===== config.mk =====
export PLATFORM = ihp-sg13g2
export DESIGN_NAME = tinyv_mem_arbiter
export DESIGN_NICKNAME = d
export VERILOG_FILES = /design/src/rtl/tinyv_pkg.sv /design/src/rtl/tinyv_prio_streak.sv /design/src/rtl/tinyv_mem_arbiter.sv
export SDC_FILE = /design/constraint.sdc
export NUM_CORES = 1
export LEC_CHECK = 0
export ABC_CLOCK_PERIOD_IN_PS = 1000
export BUFFER_PORTS_ARGS = -buffer_cell sg13g2_buf_4
export CORE_ASPECT_RATIO = 1.25
export CORE_MARGIN = 35
export CORE_UTILIZATION = 24
export CTS_CLUSTER_DIAMETER = 30
export DETAILED_ROUTE_END_ITERATION = 10
export GPL_TIMING_DRIVEN = 0
export PLACE_DENSITY = 0.77
export SYNTH_ARGS = -nofsm -noshare
export SYNTH_HDL_FRONTEND = slang
export SYNTH_SLANG_ARGS = --single-unit

===== constraint.sdc =====
create_clock -name clk -period 1 [get_ports clk]
set_clock_uncertainty 0.15 [all_clocks]
set_input_delay 0.15 -clock clk [delete_from_list [all_inputs] [get_ports clk]]
set_output_delay 0.15 -clock clk [all_outputs]
set_load 0.005 [all_outputs]

===== src/rtl/tinyv_pkg.sv =====
// tinyV shared types for the memory arbiter slice.
// Response ownership encoding and memory word geometry.
package tinyv_pkg;

    localparam int MEM_WORD_BYTES = 4;

    typedef enum logic [1:0] {
        OWN_NONE = 2'd0,
        OWN_I    = 2'd1,
        OWN_D    = 2'd2
    } resp_owner_e;

endpackage


===== src/rtl/tinyv_prio_streak.sv =====
// Two-requester grant selector: data has priority,
// a saturating streak counter bounds instruction wait.
module tinyv_prio_streak #(
    parameter int MAX_D_STREAK = 4
) (
    input  logic clk,
    input  logic reset,
    input  logic i_req,
    input  logic d_req,
    output logic i_gnt,
    output logic d_gnt
);

    logic [3:0] streak;
    logic       at_limit;

    assign at_limit = (streak >= 4'(MAX_D_STREAK));

    // Pick a winner; nothing is granted while reset is held.
    always_comb begin
        i_gnt = 1'b0;
        d_gnt = 1'b0;
        if (reset) begin
            if (d_req && !(i_req && at_limit)) begin
                d_gnt = 1'b1;
            end else if (i_req) begin
                i_gnt = 1'b1;
            end
        end
    end

    // Count data wins that happen while a fetch is waiting.
    always_ff @(posedge clk) begin
        if (!reset) begin
            streak <= 4'd0;
        end else if (!i_req || i_gnt) begin
            streak <= 4'd0;
        end else if (d_gnt && !at_limit) begin
            streak <= streak + 4'd1;
        end
    end

endmodule


===== src/rtl/tinyv_mem_arbiter.sv =====
// Shares one synchronous-read memory between the fetch
// and data ports; responses return one cycle after grant.
module tinyv_mem_arbiter
    import tinyv_pkg::*;
#(
    parameter int ADDR_W       = 32,
    parameter int MEM_WORDS    = 1024,
    parameter int MAX_D_STREAK = 4
) (
    input  logic                         clk,
    input  logic                         reset,
    input  logic                         i_req,
    input  logic [ADDR_W-1:0]            i_addr,
    output logic                         i_gnt,
    output logic                         i_rvalid,
    output logic [31:0]                  i_rdata,
    input  logic                         d_req,
    input  logic                         d_we,
    input  logic [ADDR_W-1:0]            d_addr,
    input  logic [31:0]                  d_wdata,
    input  logic [3:0]                   d_wstrb,
    output logic                         d_gnt,
    output logic                         d_rvalid,
    output logic [31:0]                  d_rdata,
    output logic                         mem_en,
    output logic                         mem_we,
    output logic [$clog2(MEM_WORDS)-1:0] mem_addr,
    output logic [31:0]                  mem_wdata,
    output logic [3:0]                   mem_wstrb,
    input  logic [31:0]                  mem_rdata
);

    localparam int AW  = $clog2(MEM_WORDS);
    localparam int OFS = $clog2(MEM_WORD_BYTES);

    resp_owner_e owner;
    logic        unused_addr_bits;

    // Byte offset and out-of-range upper bits are dropped,
    // so addresses wrap modulo the memory depth.
    assign unused_addr_bits = ^{i_addr[OFS-1:0], d_addr[OFS-1:0],
                                i_addr >> (AW + OFS),
                                d_addr >> (AW + OFS)};

    tinyv_prio_streak #(
        .MAX_D_STREAK(MAX_D_STREAK)
    ) u_prio (
        .clk  (clk),
        .reset(reset),
        .i_req(i_req),
        .d_req(d_req),
        .i_gnt(i_gnt),
        .d_gnt(d_gnt)
    );

    // Steer the winning request onto the memory port.
    always_comb begin
        mem_en    = 1'b0;
        mem_we    = 1'b0;
        mem_addr  = '0;
        mem_wdata = '0;
        mem_wstrb = '0;
        if (d_gnt) begin
            mem_en    = 1'b1;
            mem_we    = d_we;
            mem_addr  = d_addr[AW+OFS-1:OFS];
            mem_wdata = d_we ? d_wdata : 32'd0;
            mem_wstrb = d_we ? d_wstrb : 4'd0;
        end else if (i_gnt) begin
            mem_en   = 1'b1;
            mem_addr = i_addr[AW+OFS-1:OFS];
        end
    end

    // Remember who owns the data coming back next cycle.
    always_ff @(posedge clk) begin
        if (!reset) begin
            owner <= OWN_NONE;
        end else if (d_gnt) begin
            owner <= OWN_D;
        end else if (i_gnt) begin
            owner <= OWN_I;
        end else begin
            owner <= OWN_NONE;
        end
    end

    // Route the memory response to its owner only.
    always_comb begin
        i_rvalid = (owner == OWN_I);
        d_rvalid = (owner == OWN_D);
        i_rdata  = i_rvalid ? mem_rdata : 32'd0;
        d_rdata  = d_rvalid ? mem_rdata : 32'd0;
    end

endmodule


* Word level (Yosys, flattened, before mapping)
Cells that the tools add are included.
** Storage, ports and cells
- Bits in registers :: 6
- Input bits :: 137
- Output and inout bits :: 116
- Logic and storage cells :: 35
** Cells by class
- Add/subtract/negate cells :: 1
- Magnitude comparators :: 1
- Eq/ne operators :: 2
- Mux-type cells :: 18
- Bitwise logic cells :: 1
- Reduce and logical (&&, ||, !) cells :: 9
** Operators by type and width (number)
- two-way mux 32 bit :: 4
- two-way mux 10 bit :: 2
- two-way mux 1 bit :: 9
- two-way mux 4 bit :: 2
- adder 4 x 1 -> 4 bit (second input constant) :: 1
- >= comparator 4 x 3 -> 1 bit (second input constant) :: 1
- OR reduction 2 bit :: 2
- logical AND 1 bit :: 3
- zero test 1 bit :: 3
- equality test 2 x 1 -> 1 bit (second input constant) :: 1
- equality test 2 bit (second input constant) :: 1
- two-way mux 2 bit :: 1
- logical OR 1 bit :: 1
- NOT 1 bit :: 1

* Depth between registers and ports, before layout
Gate-level depths: netlist (run 1).
- Depth after elaboration :: 8
- Mapped depth :: 5
- Mapped depth without buffers :: 3

* By module
From an unflattened synthesis (run 1), not the netlist that was laid out.
** Second synthesis, totals
- Cells, all modules :: 173
- Area total of the unflattened synthesis :: 1925.1 um^2
** By module, submodules not included
- tinyv_mem_arbiter :: instances 1, cells an instance 155, area each 1603.9 um^2, sequential area each 98.0 um^2
- tinyv_prio_streak :: instances 1, cells an instance 18, area each 321.1 um^2, sequential area each 196.0 um^2

* Worst setup path after synthesis (run 1)
No wires, ideal clock.
- Kind :: flip-flop to output port
- Start point :: register u_prio.streak[2]
- End point :: output mem_wdata[25]
- Arrival :: 0.692 ns
- Required time :: 0.700 ns
- Slack :: 0.008 ns
- Cell stages (with the launch flop) :: 6
- Buffers on the path :: 2
- Path through :: dfrbpq_1 o21ai_1 and3_1 buf_8 buf_8 and2_1
** On the way
- Cells in the longest elaborated chain, start to end :: 7
** Ends and longest elaborated chain
- start, declared :: line tinyv_prio_streak.sv:14 : logic [3:0] streak;
- start signal, assigned :: line tinyv_prio_streak.sv:39 : streak <= streak + 4'd1;
- >= comparator 4 x 3 -> 1 bit :: line tinyv_prio_streak.sv:17 : assign at_limit = (streak >= 4'(MAX_D_STREAK));
- logical AND 1 bit :: line tinyv_prio_streak.sv:24 : if (d_req && !(i_req && at_limit)) begin
- zero test 1 bit :: line tinyv_prio_streak.sv:24
- logical AND 1 bit :: line tinyv_prio_streak.sv:24
- two-way mux 1 bit :: line tinyv_prio_streak.sv:24
- two-way mux 1 bit :: line tinyv_prio_streak.sv:23 : if (reset) begin
- two-way mux 32 bit :: line tinyv_mem_arbiter.sv:63 : if (d_gnt) begin
- end, declared :: line tinyv_mem_arbiter.sv:28 : output logic [31:0] mem_wdata,
No other way between the ends.

* Worst setup path in the final report (run 1)
- Start point :: register u_prio.streak[2]
- End point :: output mem_wdata[12]
Same word-level chain as after synthesis.

==> flow_summary.json, run 1 <==
{
  "result_of_the_run": "finished, violations left",
  "failed_checks": "negative setup slack",
  "port_buffers": 208,
  "die_height_um": 169,
  "register_area_sq_um": 298,
  "grt.metal2_usage": 0.266,
  "syn_area_sq_um": 1880,
  "gp_weighted_congestion": 0.655,
  "fin_area_sq_um": 7090,
  "wl_metal3_um": 9140,
  "via_count": 2652,
  "die_x_um": 149,
  "insertion_delay_ns": 0.17,
  "layout_common_cells": "buf_4 (119), buf_8 (112), and2_1 (67)",
  "count_of_distinct_cell_types_in_the_synthesized_netlist": 17,
  "drv_cap": 0,
  "metal2Wirelength_um": 11900,
  "drtPass1Iterations": 4,
  "cts.sink_count": 6,
  "postPlaceCellArea_sq_um": 5050,
  "grt_remaining_overflow": 0,
  "start_util": 0.253,
  "grt_pass1_wl_um": 25700,
  "maxClockFrequency_mhz": 695,
  "path_buf_inv": 4,
  "hold_slack_ns": 0.140,
  "vias_per_cell": 6.14,
  "worstPathMaxFanout": 8,
  "ys.warnings.count": 1,
  "fin_tns_setup_ns": -37.40,
  "hold_viol_final": 0,
  "routedWlPerCell_um": 52.2,
  "clk_transition_reported_paths_ns": 0.04,
  "power.ir.vdd_worst_mv": 5.61,
  "drcViolationCount": 0,
  "mux_share_of_post_synthesis_cell_area": 0,
  "clockRootBuffer": "buf_4",
  "initialDrtViolationCount": 278,
  "insertedDiodeCount": 0,
  "critical_path.startpoint_type": "register",
  "synth.yosys.seq_area_share": 0.156,
  "cp.arrival_ns": 1.14,
  "final_nets": 571,
  "post_cts_hold_buffer_count": 0,
  "drtAntennaViolNets": 0,
  "postSynthCellCount": 174,
  "avgSynthCellArea_sq_um": 10.8,
  "metal4_usage": 0.00158,
  "cp_cell_sequence": "o21ai_1 -> and3_2 -> buf_8 -> buf_16 -> buf_16 -> and2_1 -> buf_8",
  "metal4_length_um": 1520,
  "critical-path-top-delay-family": "buffers and inverters",
  "grt_antenna_before_repair": 0,
  "tightestPinTransition_ns": 0.148,
  "holdCritPathClass": "reg2reg",
  "std_cell_rows": 25,
  "grt_use_total": 0.101,
  "die_area_sq_um": 25200,
  "final_layout_size_suffix_gt1_frac": 0.690,
  "layout.cells.most_common": "buf_4",
  "design.core.area_sq_um": 7440,
  "post_synth_xor_area_fraction": 0.00771,
  "tapcell.inserted": 0,
  "post-route-min-period_ns": 1.44,
  "timing.final.setup_violations": 120,
  "yosys_register_bits": 6,
  "drt-total-wl_um": 22500,
  "floorplan.io_pins": 253,
  "largest_net_degree_at_the_start_of_global_routing": 9,
  "synthesized_area_fraction_occupied_by_ao_oa_aoi_and_oai_cells": 0.135,
  "grt_pass1_vias": 2306,
  "power.density_cell_area_nw_per_um2": 213,
  "ctsLongestPathBuffers": 2,
  "postLayoutSetupSlackWorst_ns": -0.439,
  "multi_input_comb_area_sq_um": 1460,
  "simple_gate_fraction_of_synth_area": 0.589,
  "critPathRequiredTime_ns": 0.70,
  "cts_buffers": 3,
  "cts-htree-levels": 1,
  "setup.worst_path.end_class": "primary output",
  "area_growth_pct": 276,
  "detailed_place_hpwl_um": 14200,
  "critical_path_class": "reg2out",
  "unrepaired_setup_endpoints_after_global_routing": "yes",
  "busiest_layer": "Metal2",
  "cellLeakagePower_nw": 186,
  "slew_headroom": 0.941,
  "synth_comb_area_leader": "simple AND/OR/NAND/NOR gates",
  "grtUsagemetal3": 0.147,
  "cts_tree": "built",
  "slowest_delay_ns": 0.20,
  "drv_fanout": 0,
  "timing_max_transition_violations_final": 0,
  "worst_path_max_delay_cell": "and3_2",
  "worst_setup_timing_slack_at_the_placement_stage_ns": -0.561,
  "layout_worst_path_cycle_share": 1.44,
  "fillers": 108
}
[synthesized netlist by cell type]
library cell	count	area (sq um)
a21o_1	10	127
a21oi_1	12	109
and2_1	103	934
and3_1	1	12.7
buf_1	11	79.8
buf_2	2	18.1
buf_8	4	94.3
dfrbpq_1	6	294
inv_1	1	5.44
nand2_1	2	14.5
nand3_1	11	99.8
nor2_1	4	29.0
nor2b_1	2	18.1
o21ai_1	2	18.1
tiehi	1	7.26
tielo	1	7.26
xnor2_1	1	14.5
[sequential cells by signal, summed over array words and instances, names as in the netlist]
register       flops
owner              2
u_prio.streak      4
[kinds of logic (layout without fill, tap and decap cells)]
family	Yosys count	in the layout
AOI/OAI and AO/OA	24	24
xor gates and xnor gates	1	1
buffers and inverters	18	271
DFF	6	6
other	2	7
and+or+nand+nor	123	123
[final timing paths]
check / from / end / slack (ns) / depth (start not counted)
max: u_prio.streak[2] / mem_wdata[12] / -0.44 / 7
min: u_prio.streak[0] / u_prio.streak[0] / 0.14 / 1
max reg2reg: u_prio.streak[3] / u_prio.streak[1] / -0.12 / 7
min reg2reg: u_prio.streak[0] / u_prio.streak[0] / 0.14 / 1
[per-layer routing]
metal   vias to the layer above  share of wire
Metal3                      193           0.41
Metal1                     1061              -
Metal5                        -        0.00022
Metal2                     1396           0.53
Metal4                        2          0.067
[worst register-to-register path, stage delays in order, from the launching register on]
cell and delay, ns:
dfrbpq_1 0.19, buf_2 0.09, nor2_2 0.07, buf_2 0.10, buf_8 0.08, buf_1 0.07, nand3_1 0.14, nor2_1 0.10
[metrics by stage]
step,instances,total power [mW],utilization
after CTS,427,1.37,0.898
after global placement,387,0.905,0.664
final,432,1.51,0.953
after global routing,432,1.55,0.953
after detailed placement,402,0.927,0.679
after floorplan,179,0.479,-
[timing repair]
| action | CTS | global route |
|---|---|---|
| endpoints found under the hold margin | 0 | 0 |
| pin swaps | 76 | 36 |
| resized for setup | 154 | 79 |
| endpoints found under the setup margin | 119 | 119 |
| setup buffers | 24 | 10 |
[report_power, final]
group | total (mW) | internal (mW) | switching (mW)
sequential | 0.335 | 0.332 | 0.00348
clock | 0.183 | 0.110 | 0.0739
combinational | 0.992 | 0.667 | 0.326
total | 1.51 | 1.11 | 0.403
[layout make-up]
type	count	area share
inverters	1	0.000768
multi-input cells	148	0.206
flip-flops and latches	6	0.0420
clock buffers	3	0.00614
tie cells	7	0.00716
plain buffers	14	0.0519
repair buffers	253	0.686
(Power assumes the default switching activity.)
==> run 2, diff against run 1 <==
ABC_CLOCK_PERIOD_IN_PS = 1550   (was 1000)
CORE_UTILIZATION = 27   (was 24)
PLACE_DENSITY = default   (was 0.77)
PLACE_DENSITY_LB_ADDON = 0.25   (was default)
clock period = 1.55 ns   (was 1 ns; I/O delays follow)
==> run 2 against run 1 <==
Effect of this change: the run now ends clean; global-route usage shrank 1.4 points; total power down 52%; worst hold slack lost 0.012 ns; via count is 26% lower; routed wire length decreased by 29%; clock power down 39%; non-clock buffer count down 24; worst setup slack better by 0.47 ns; register-to-register slack improved by 0.57 ns; largest cell class unchanged; largest power group unchanged.
==> flow_summary.json, run 2 (synthesized netlist as in run 1, its figures left out) <==
{
  "path_buf_inv": 5,
  "timing_max_transition_violations_final": 0,
  "clk_transition_reported_paths_ns": 0.03,
  "vias_per_cell": 4.80,
  "post-route-min-period_ns": 1.52,
  "seq_pwr_share": 0.296,
  "setup.worst_path.end_class": "primary output",
  "combPwrFrac": 0.551,
  "power.internal_uw": 548,
  "drt-total-wl_um": 15900,
  "share_clk_of_total_power": 0.153,
  "cts_buffers": 3,
  "detailed_place_hpwl_um": 15100,
  "area_growth_pct": 179,
  "final_cell_count_no_fill": 408,
  "fin_area_sq_um": 5250,
  "grt_pass1_vias": 1952,
  "switching_share": 0.249,
  "final_nets": 547,
  "layout.cells.most_common": "buf_4",
  "cts.sink_count": 6,
  "drv_fanout": 0,
  "via_count": 1958,
  "std_cell_rows": 23,
  "result_of_the_run": "complete, no violations",
  "ctsLongestPathBuffers": 2,
  "final_total_pwr_uw": 730,
  "drv_cap": 0,
  "critical-path-top-delay-family": "buffers and inverters",
  "largest_net_degree_at_the_start_of_global_routing": 9,
  "worst_path_max_delay_cell": "dfrbpq_2",
  "postPlaceCellArea_sq_um": 5050,
  "tapcell.inserted": 0,
  "power.density_cell_area_nw_per_um2": 139,
  "layout_top_registers": "u_prio.streak (4), owner (2)",
  "grt_antenna_before_repair": 0,
  "timing.final.setup_violations": 0,
  "floorplan.io_pins": 253,
  "worstPathMaxFanout": 8,
  "p_switching_uw": 182,
  "top_layer_used": "Metal4",
  "drtAntennaViolNets": 0,
  "die_height_um": 163,
  "largest_register": "u_prio.streak",
  "design.core.area_sq_um": 6470,
  "fin_tns_setup_ns": 0,
  "critical_path.startpoint_type": "register",
  "slowest_delay_ns": 0.18,
  "critPathRequiredTime_ns": 1.17,
  "critPathMostFrequentCell": "buf_8",
  "layout_common_cells": "buf_4 (209), and2_1 (102), buf_1 (18)",
  "drcViolationCount": 0,
  "slew_headroom": 0.931,
  "metal2Wirelength_um": 8200,
  "cts_tree": "built",
  "cp.arrival_ns": 1.13,
  "insertedDiodeCount": 0,
  "cts-htree-levels": 1,
  "insertion_delay_ns": 0.16,
  "cellLeakagePower_nw": 144,
  "die_x_um": 145,
  "critical_path_class": "reg2out",
  "routedWlPerCell_um": 39.1,
  "initialDrtViolationCount": 114,
  "power.ir.vdd_worst_mv": 3.25,
  "drtPass1Iterations": 4,
  "hold_viol_final": 0,
  "grt_use_total": 0.0861,
  "grt_pass1_wl_um": 20800,
  "gp_weighted_congestion": 0.669,
  "metal4_length_um": 172,
  "layout_worst_path_cycle_share": 0.978,
  "clockRootBuffer": "buf_4",
  "holdCritPathClass": "reg2reg",
  "tightestPinTransition_ns": 0.173,
  "die_area_sq_um": 23600,
  "flip_flop_count_of_the_largest_register_after_layout": 4,
  "maxClockFrequency_mhz": 660,
  "grt_remaining_overflow": 0,
  "wl_metal3_um": 7580,
  "fillers": 305,
  "cp_cell_sequence": "o21ai_1 -> and3_1 -> buf_8 -> buf_16 -> buf_8 -> buf_8 -> and2_1 -> buf_4",
  "start_util": 0.291,
  "port_buffers": 208,
  "place_inst": 402,
  "final_layout_size_suffix_gt1_frac": 0.566
}
## run 2: changes by cell type in the layout (fill, tap and decap cells not counted), sizes merged
cell and change:
buf -24
## run 2: timing repair
item,in CTS,in global routing
endpoints found under the setup margin,40,51
setup buffers,1,2
gates resized for setup,9,18
hold buffers,0,0
endpoints found under the hold margin,0,0
pin swaps,2,5
## run 2: stage by stage
| step | setup slack, ns | util | hold WS [ns] |
|---|---|---|---|
| after detailed placement | -0.225 | 0.780 | 0.121 |
| final | 0.0348 | 0.812 | 0.127 |
| after global placement | 0.225 | 0.764 | 0.116 |
| after global routing | -0.0352 | 0.812 | 0.144 |
| after floorplan | 0.449 | - | 0.105 |
| after CTS | 0.0116 | 0.794 | 0.131 |
## run 2: final timing paths
path / start / endpoint / slack, ns / depth (start not counted)
setup / recovery: u_prio.streak[2] / mem_wdata[13] / 0.03 / 8
hold / removal: u_prio.streak[0] / u_prio.streak[0] / 0.13 / 1
setup reg to reg: u_prio.streak[2] / u_prio.streak[0] / 0.45 / 5
hold reg to reg: u_prio.streak[0] / u_prio.streak[0] / 0.13 / 1
## run 2: area by class of cell
class / count / area (sq um) / share of cell area
Timing Repair Buffer: 226 / 3280 / 0.625
Multi-Input combinational cell: 148 / 1380 / 0.263
Sequential cell: 6 / 298 / 0.0567
Buffer: 17 / 192 / 0.0366
Tie cell: 7 / 50.8 / 0.00968
Clock buffer: 3 / 43.5 / 0.00829
Inverter: 1 / 5.44 / 0.00104
## run 2: power by group through the flow
stage	combinational (mW)	clock (mW)	sequential, mW
detailed placement	0.386	0	0.217
global route	0.426	0.121	0.216
global placement	0.366	0	0.217
finish	0.402	0.112	0.216
floorplan	0.0923	0	0.217
CTS	0.391	0.113	0.215
## run 2: layer usage
layer / global-route usage / up-vias
Metal5: 0 / -
Metal2: 0.202 / 910
Metal3: 0.148 / 32
Metal4: 0 / 0
Metal1: - / 1016
==> run 3, diff against run 2 <==
ABC_CLOCK_PERIOD_IN_PS = 1650   (was 1550)
clock period = 1.65 ns   (was 1.55 ns; I/O delays follow)
==> run 3 against run 2 <==
Effect of this change: die area unchanged; design area decreased by 2.3%; non-clock buffer count decreased by 2.
==> flow_summary.json, run 3 (synthesized netlist as in run 1, its figures left out) <==
{
  "critPathMostFrequentCell": "buf_4",
  "p_switching_uw": 166,
  "grt_remaining_overflow": 0,
  "worst_setup_timing_slack_at_the_placement_stage_ns": -0.155,
  "power.density_cell_area_nw_per_um2": 131,
  "seq_pwr_share": 0.301,
  "post-route-min-period_ns": 1.59,
  "layout_worst_path_cycle_share": 0.966,
  "postLayoutSetupSlackWorst_ns": 0.0559,
  "worst_path_max_delay_cell": "and3_1",
  "unrepaired_setup_endpoints_after_global_routing": "no",
  "clk_transition_reported_paths_ns": 0.03,
  "grt_pass1_vias": 1953,
  "routedWlPerCell_um": 38.9,
  "fillers": 327,
  "final_nets": 545,
  "tightestPinTransition_ns": 0.174,
  "switching_share": 0.248,
  "critPathRequiredTime_ns": 1.25,
  "start_util": 0.291,
  "initialDrtViolationCount": 166,
  "die_height_um": 163,
  "path_buf_inv": 6,
  "share_clk_of_total_power": 0.155,
  "std_cell_rows": 23,
  "metal4_length_um": 176,
  "cts_buffers": 3,
  "critical_path_class": "in2out",
  "power.internal_uw": 505,
  "timing.final.setup_violations": 0,
  "cellLeakagePower_nw": 144,
  "flip_flop_count_of_the_largest_register_after_layout": 4,
  "largest_register": "u_prio.streak",
  "final_total_pwr_uw": 671,
  "holdCritPathClass": "reg2reg",
  "grt_use_total": 0.0859,
  "finish.utilization": 0.793,
  "drv_cap": 0,
  "slowest_delay_ns": 0.15,
  "insertion_delay_ns": 0.16,
  "ctsLongestPathBuffers": 2,
  "layout_common_cells": "buf_4 (215), and2_1 (103), buf_1 (22)",
  "critical-path-top-delay-family": "buffers and inverters",
  "design.core.area_sq_um": 6470,
  "die_x_um": 145,
  "post_cts_hold_buffer_count": 0,
  "via_count": 1915,
  "drcViolationCount": 0,
  "register_area_sq_um": 294,
  "combPwrFrac": 0.544,
  "final_layout_size_suffix_gt1_frac": 0.547,
  "gp_weighted_congestion": 0.669,
  "vias_per_cell": 4.72,
  "multi_input_comb_area_sq_um": 1380,
  "drt-total-wl_um": 15800,
  "cts_tree": "built",
  "drtAntennaViolNets": 0,
  "drtPass1Iterations": 4,
  "detailed_place_hpwl_um": 15100,
  "drv_fanout": 0,
  "critical_path.startpoint_type": "primary input",
  "grt_antenna_before_repair": 0,
  "worstPathMaxFanout": 8,
  "cp.arrival_ns": 1.20,
  "metal2Wirelength_um": 8070,
  "cts-htree-levels": 1,
  "setup.worst_path.end_class": "primary output",
  "maxClockFrequency_mhz": 627,
  "port_buffers": 208,
  "die_area_sq_um": 23600,
  "insertedDiodeCount": 0,
  "cts.sink_count": 6,
  "slew_headroom": 0.931,
  "wl_metal3_um": 7540,
  "floorplan.io_pins": 253,
  "layout_top_registers": "u_prio.streak (4), owner (2)",
  "tapcell.inserted": 0,
  "area_growth_pct": 172,
  "largest_net_degree_at_the_start_of_global_routing": 9,
  "hold_viol_final": 0,
  "grt_pass1_wl_um": 20700,
  "result_of_the_run": "complete, no violations",
  "clockRootBuffer": "buf_4",
  "cp_cell_sequence": "buf_4 -> and2_1 -> and3_1 -> buf_8 -> buf_4 -> buf_8 -> buf_4 -> and2_1 -> buf_4",
  "timing_max_transition_violations_final": 0,
  "power.ir.vdd_worst_mv": 3.03,
  "layout.cells.most_common": "buf_4"
}
[run 3: stage by stage]
step	TNS, ns	hold WS, ns	area [sq um]	std cells
global placement	0	0.116	4940	387
global route	0	0.144	5130	406
floorplan	0	0.105	1920	179
detailed placement	-3.16	0.121	5050	402
finish	0	0.128	5130	406
CTS	0	0.131	5110	406
[run 3: path summary, 6_finish.rpt]
kind / startpoint / end / slack [ns] / cells after the start
max: d_req / mem_wdata[19] / 0.06 / 9
min: u_prio.streak[0] / u_prio.streak[0] / 0.13 / 1
max reg2reg: u_prio.streak[2] / u_prio.streak[0] / 0.49 / 5
min reg2reg: u_prio.streak[0] / u_prio.streak[0] / 0.13 / 1
[run 3: power groups by stage]
stage | combinational [mW] | sequential, mW | clock, mW
global placement | 0.344 | 0.204 | 0
detailed placement | 0.363 | 0.204 | 0
global route | 0.388 | 0.203 | 0.114
CTS | 0.366 | 0.202 | 0.106
finish | 0.365 | 0.202 | 0.104
floorplan | 0.0867 | 0.203 | 0
[run 3: metal layers]
layer,up-vias,GRT usage,part of all wire
Metal3,33,0.148,0.48
Metal5,-,0,0
Metal2,870,0.201,0.51
Metal1,1012,-,-
Metal4,0,0,0.011
[run 3: repair_timing]
action                                  CTS  global route
setup buffers                             1             0
gates cloned                              0             0
pin swaps                                 1             2
gates resized for setup                   5             4
endpoints found under the setup margin   29            32
[run 3: area by class of cell]
| cell class | count | share of cell area |
|---|---|---|
| Buffer | 17 | 0.0375 |
| Inverter | 1 | 0.00106 |
| Multi-Input combinational cell | 148 | 0.268 |
| Clock buffer | 3 | 0.00849 |
| Timing Repair Buffer | 224 | 0.617 |
| Sequential cell | 6 | 0.0573 |
| Tie cell | 7 | 0.00990 |
[run 3: worst register-to-register path: stages, from the launching register on]
cell and delay [ns]:
dfrbpq_1 0.18, nor2_1 0.14, buf_2 0.14, buf_1 0.17, nand3_1 0.17, nor2_1 0.08
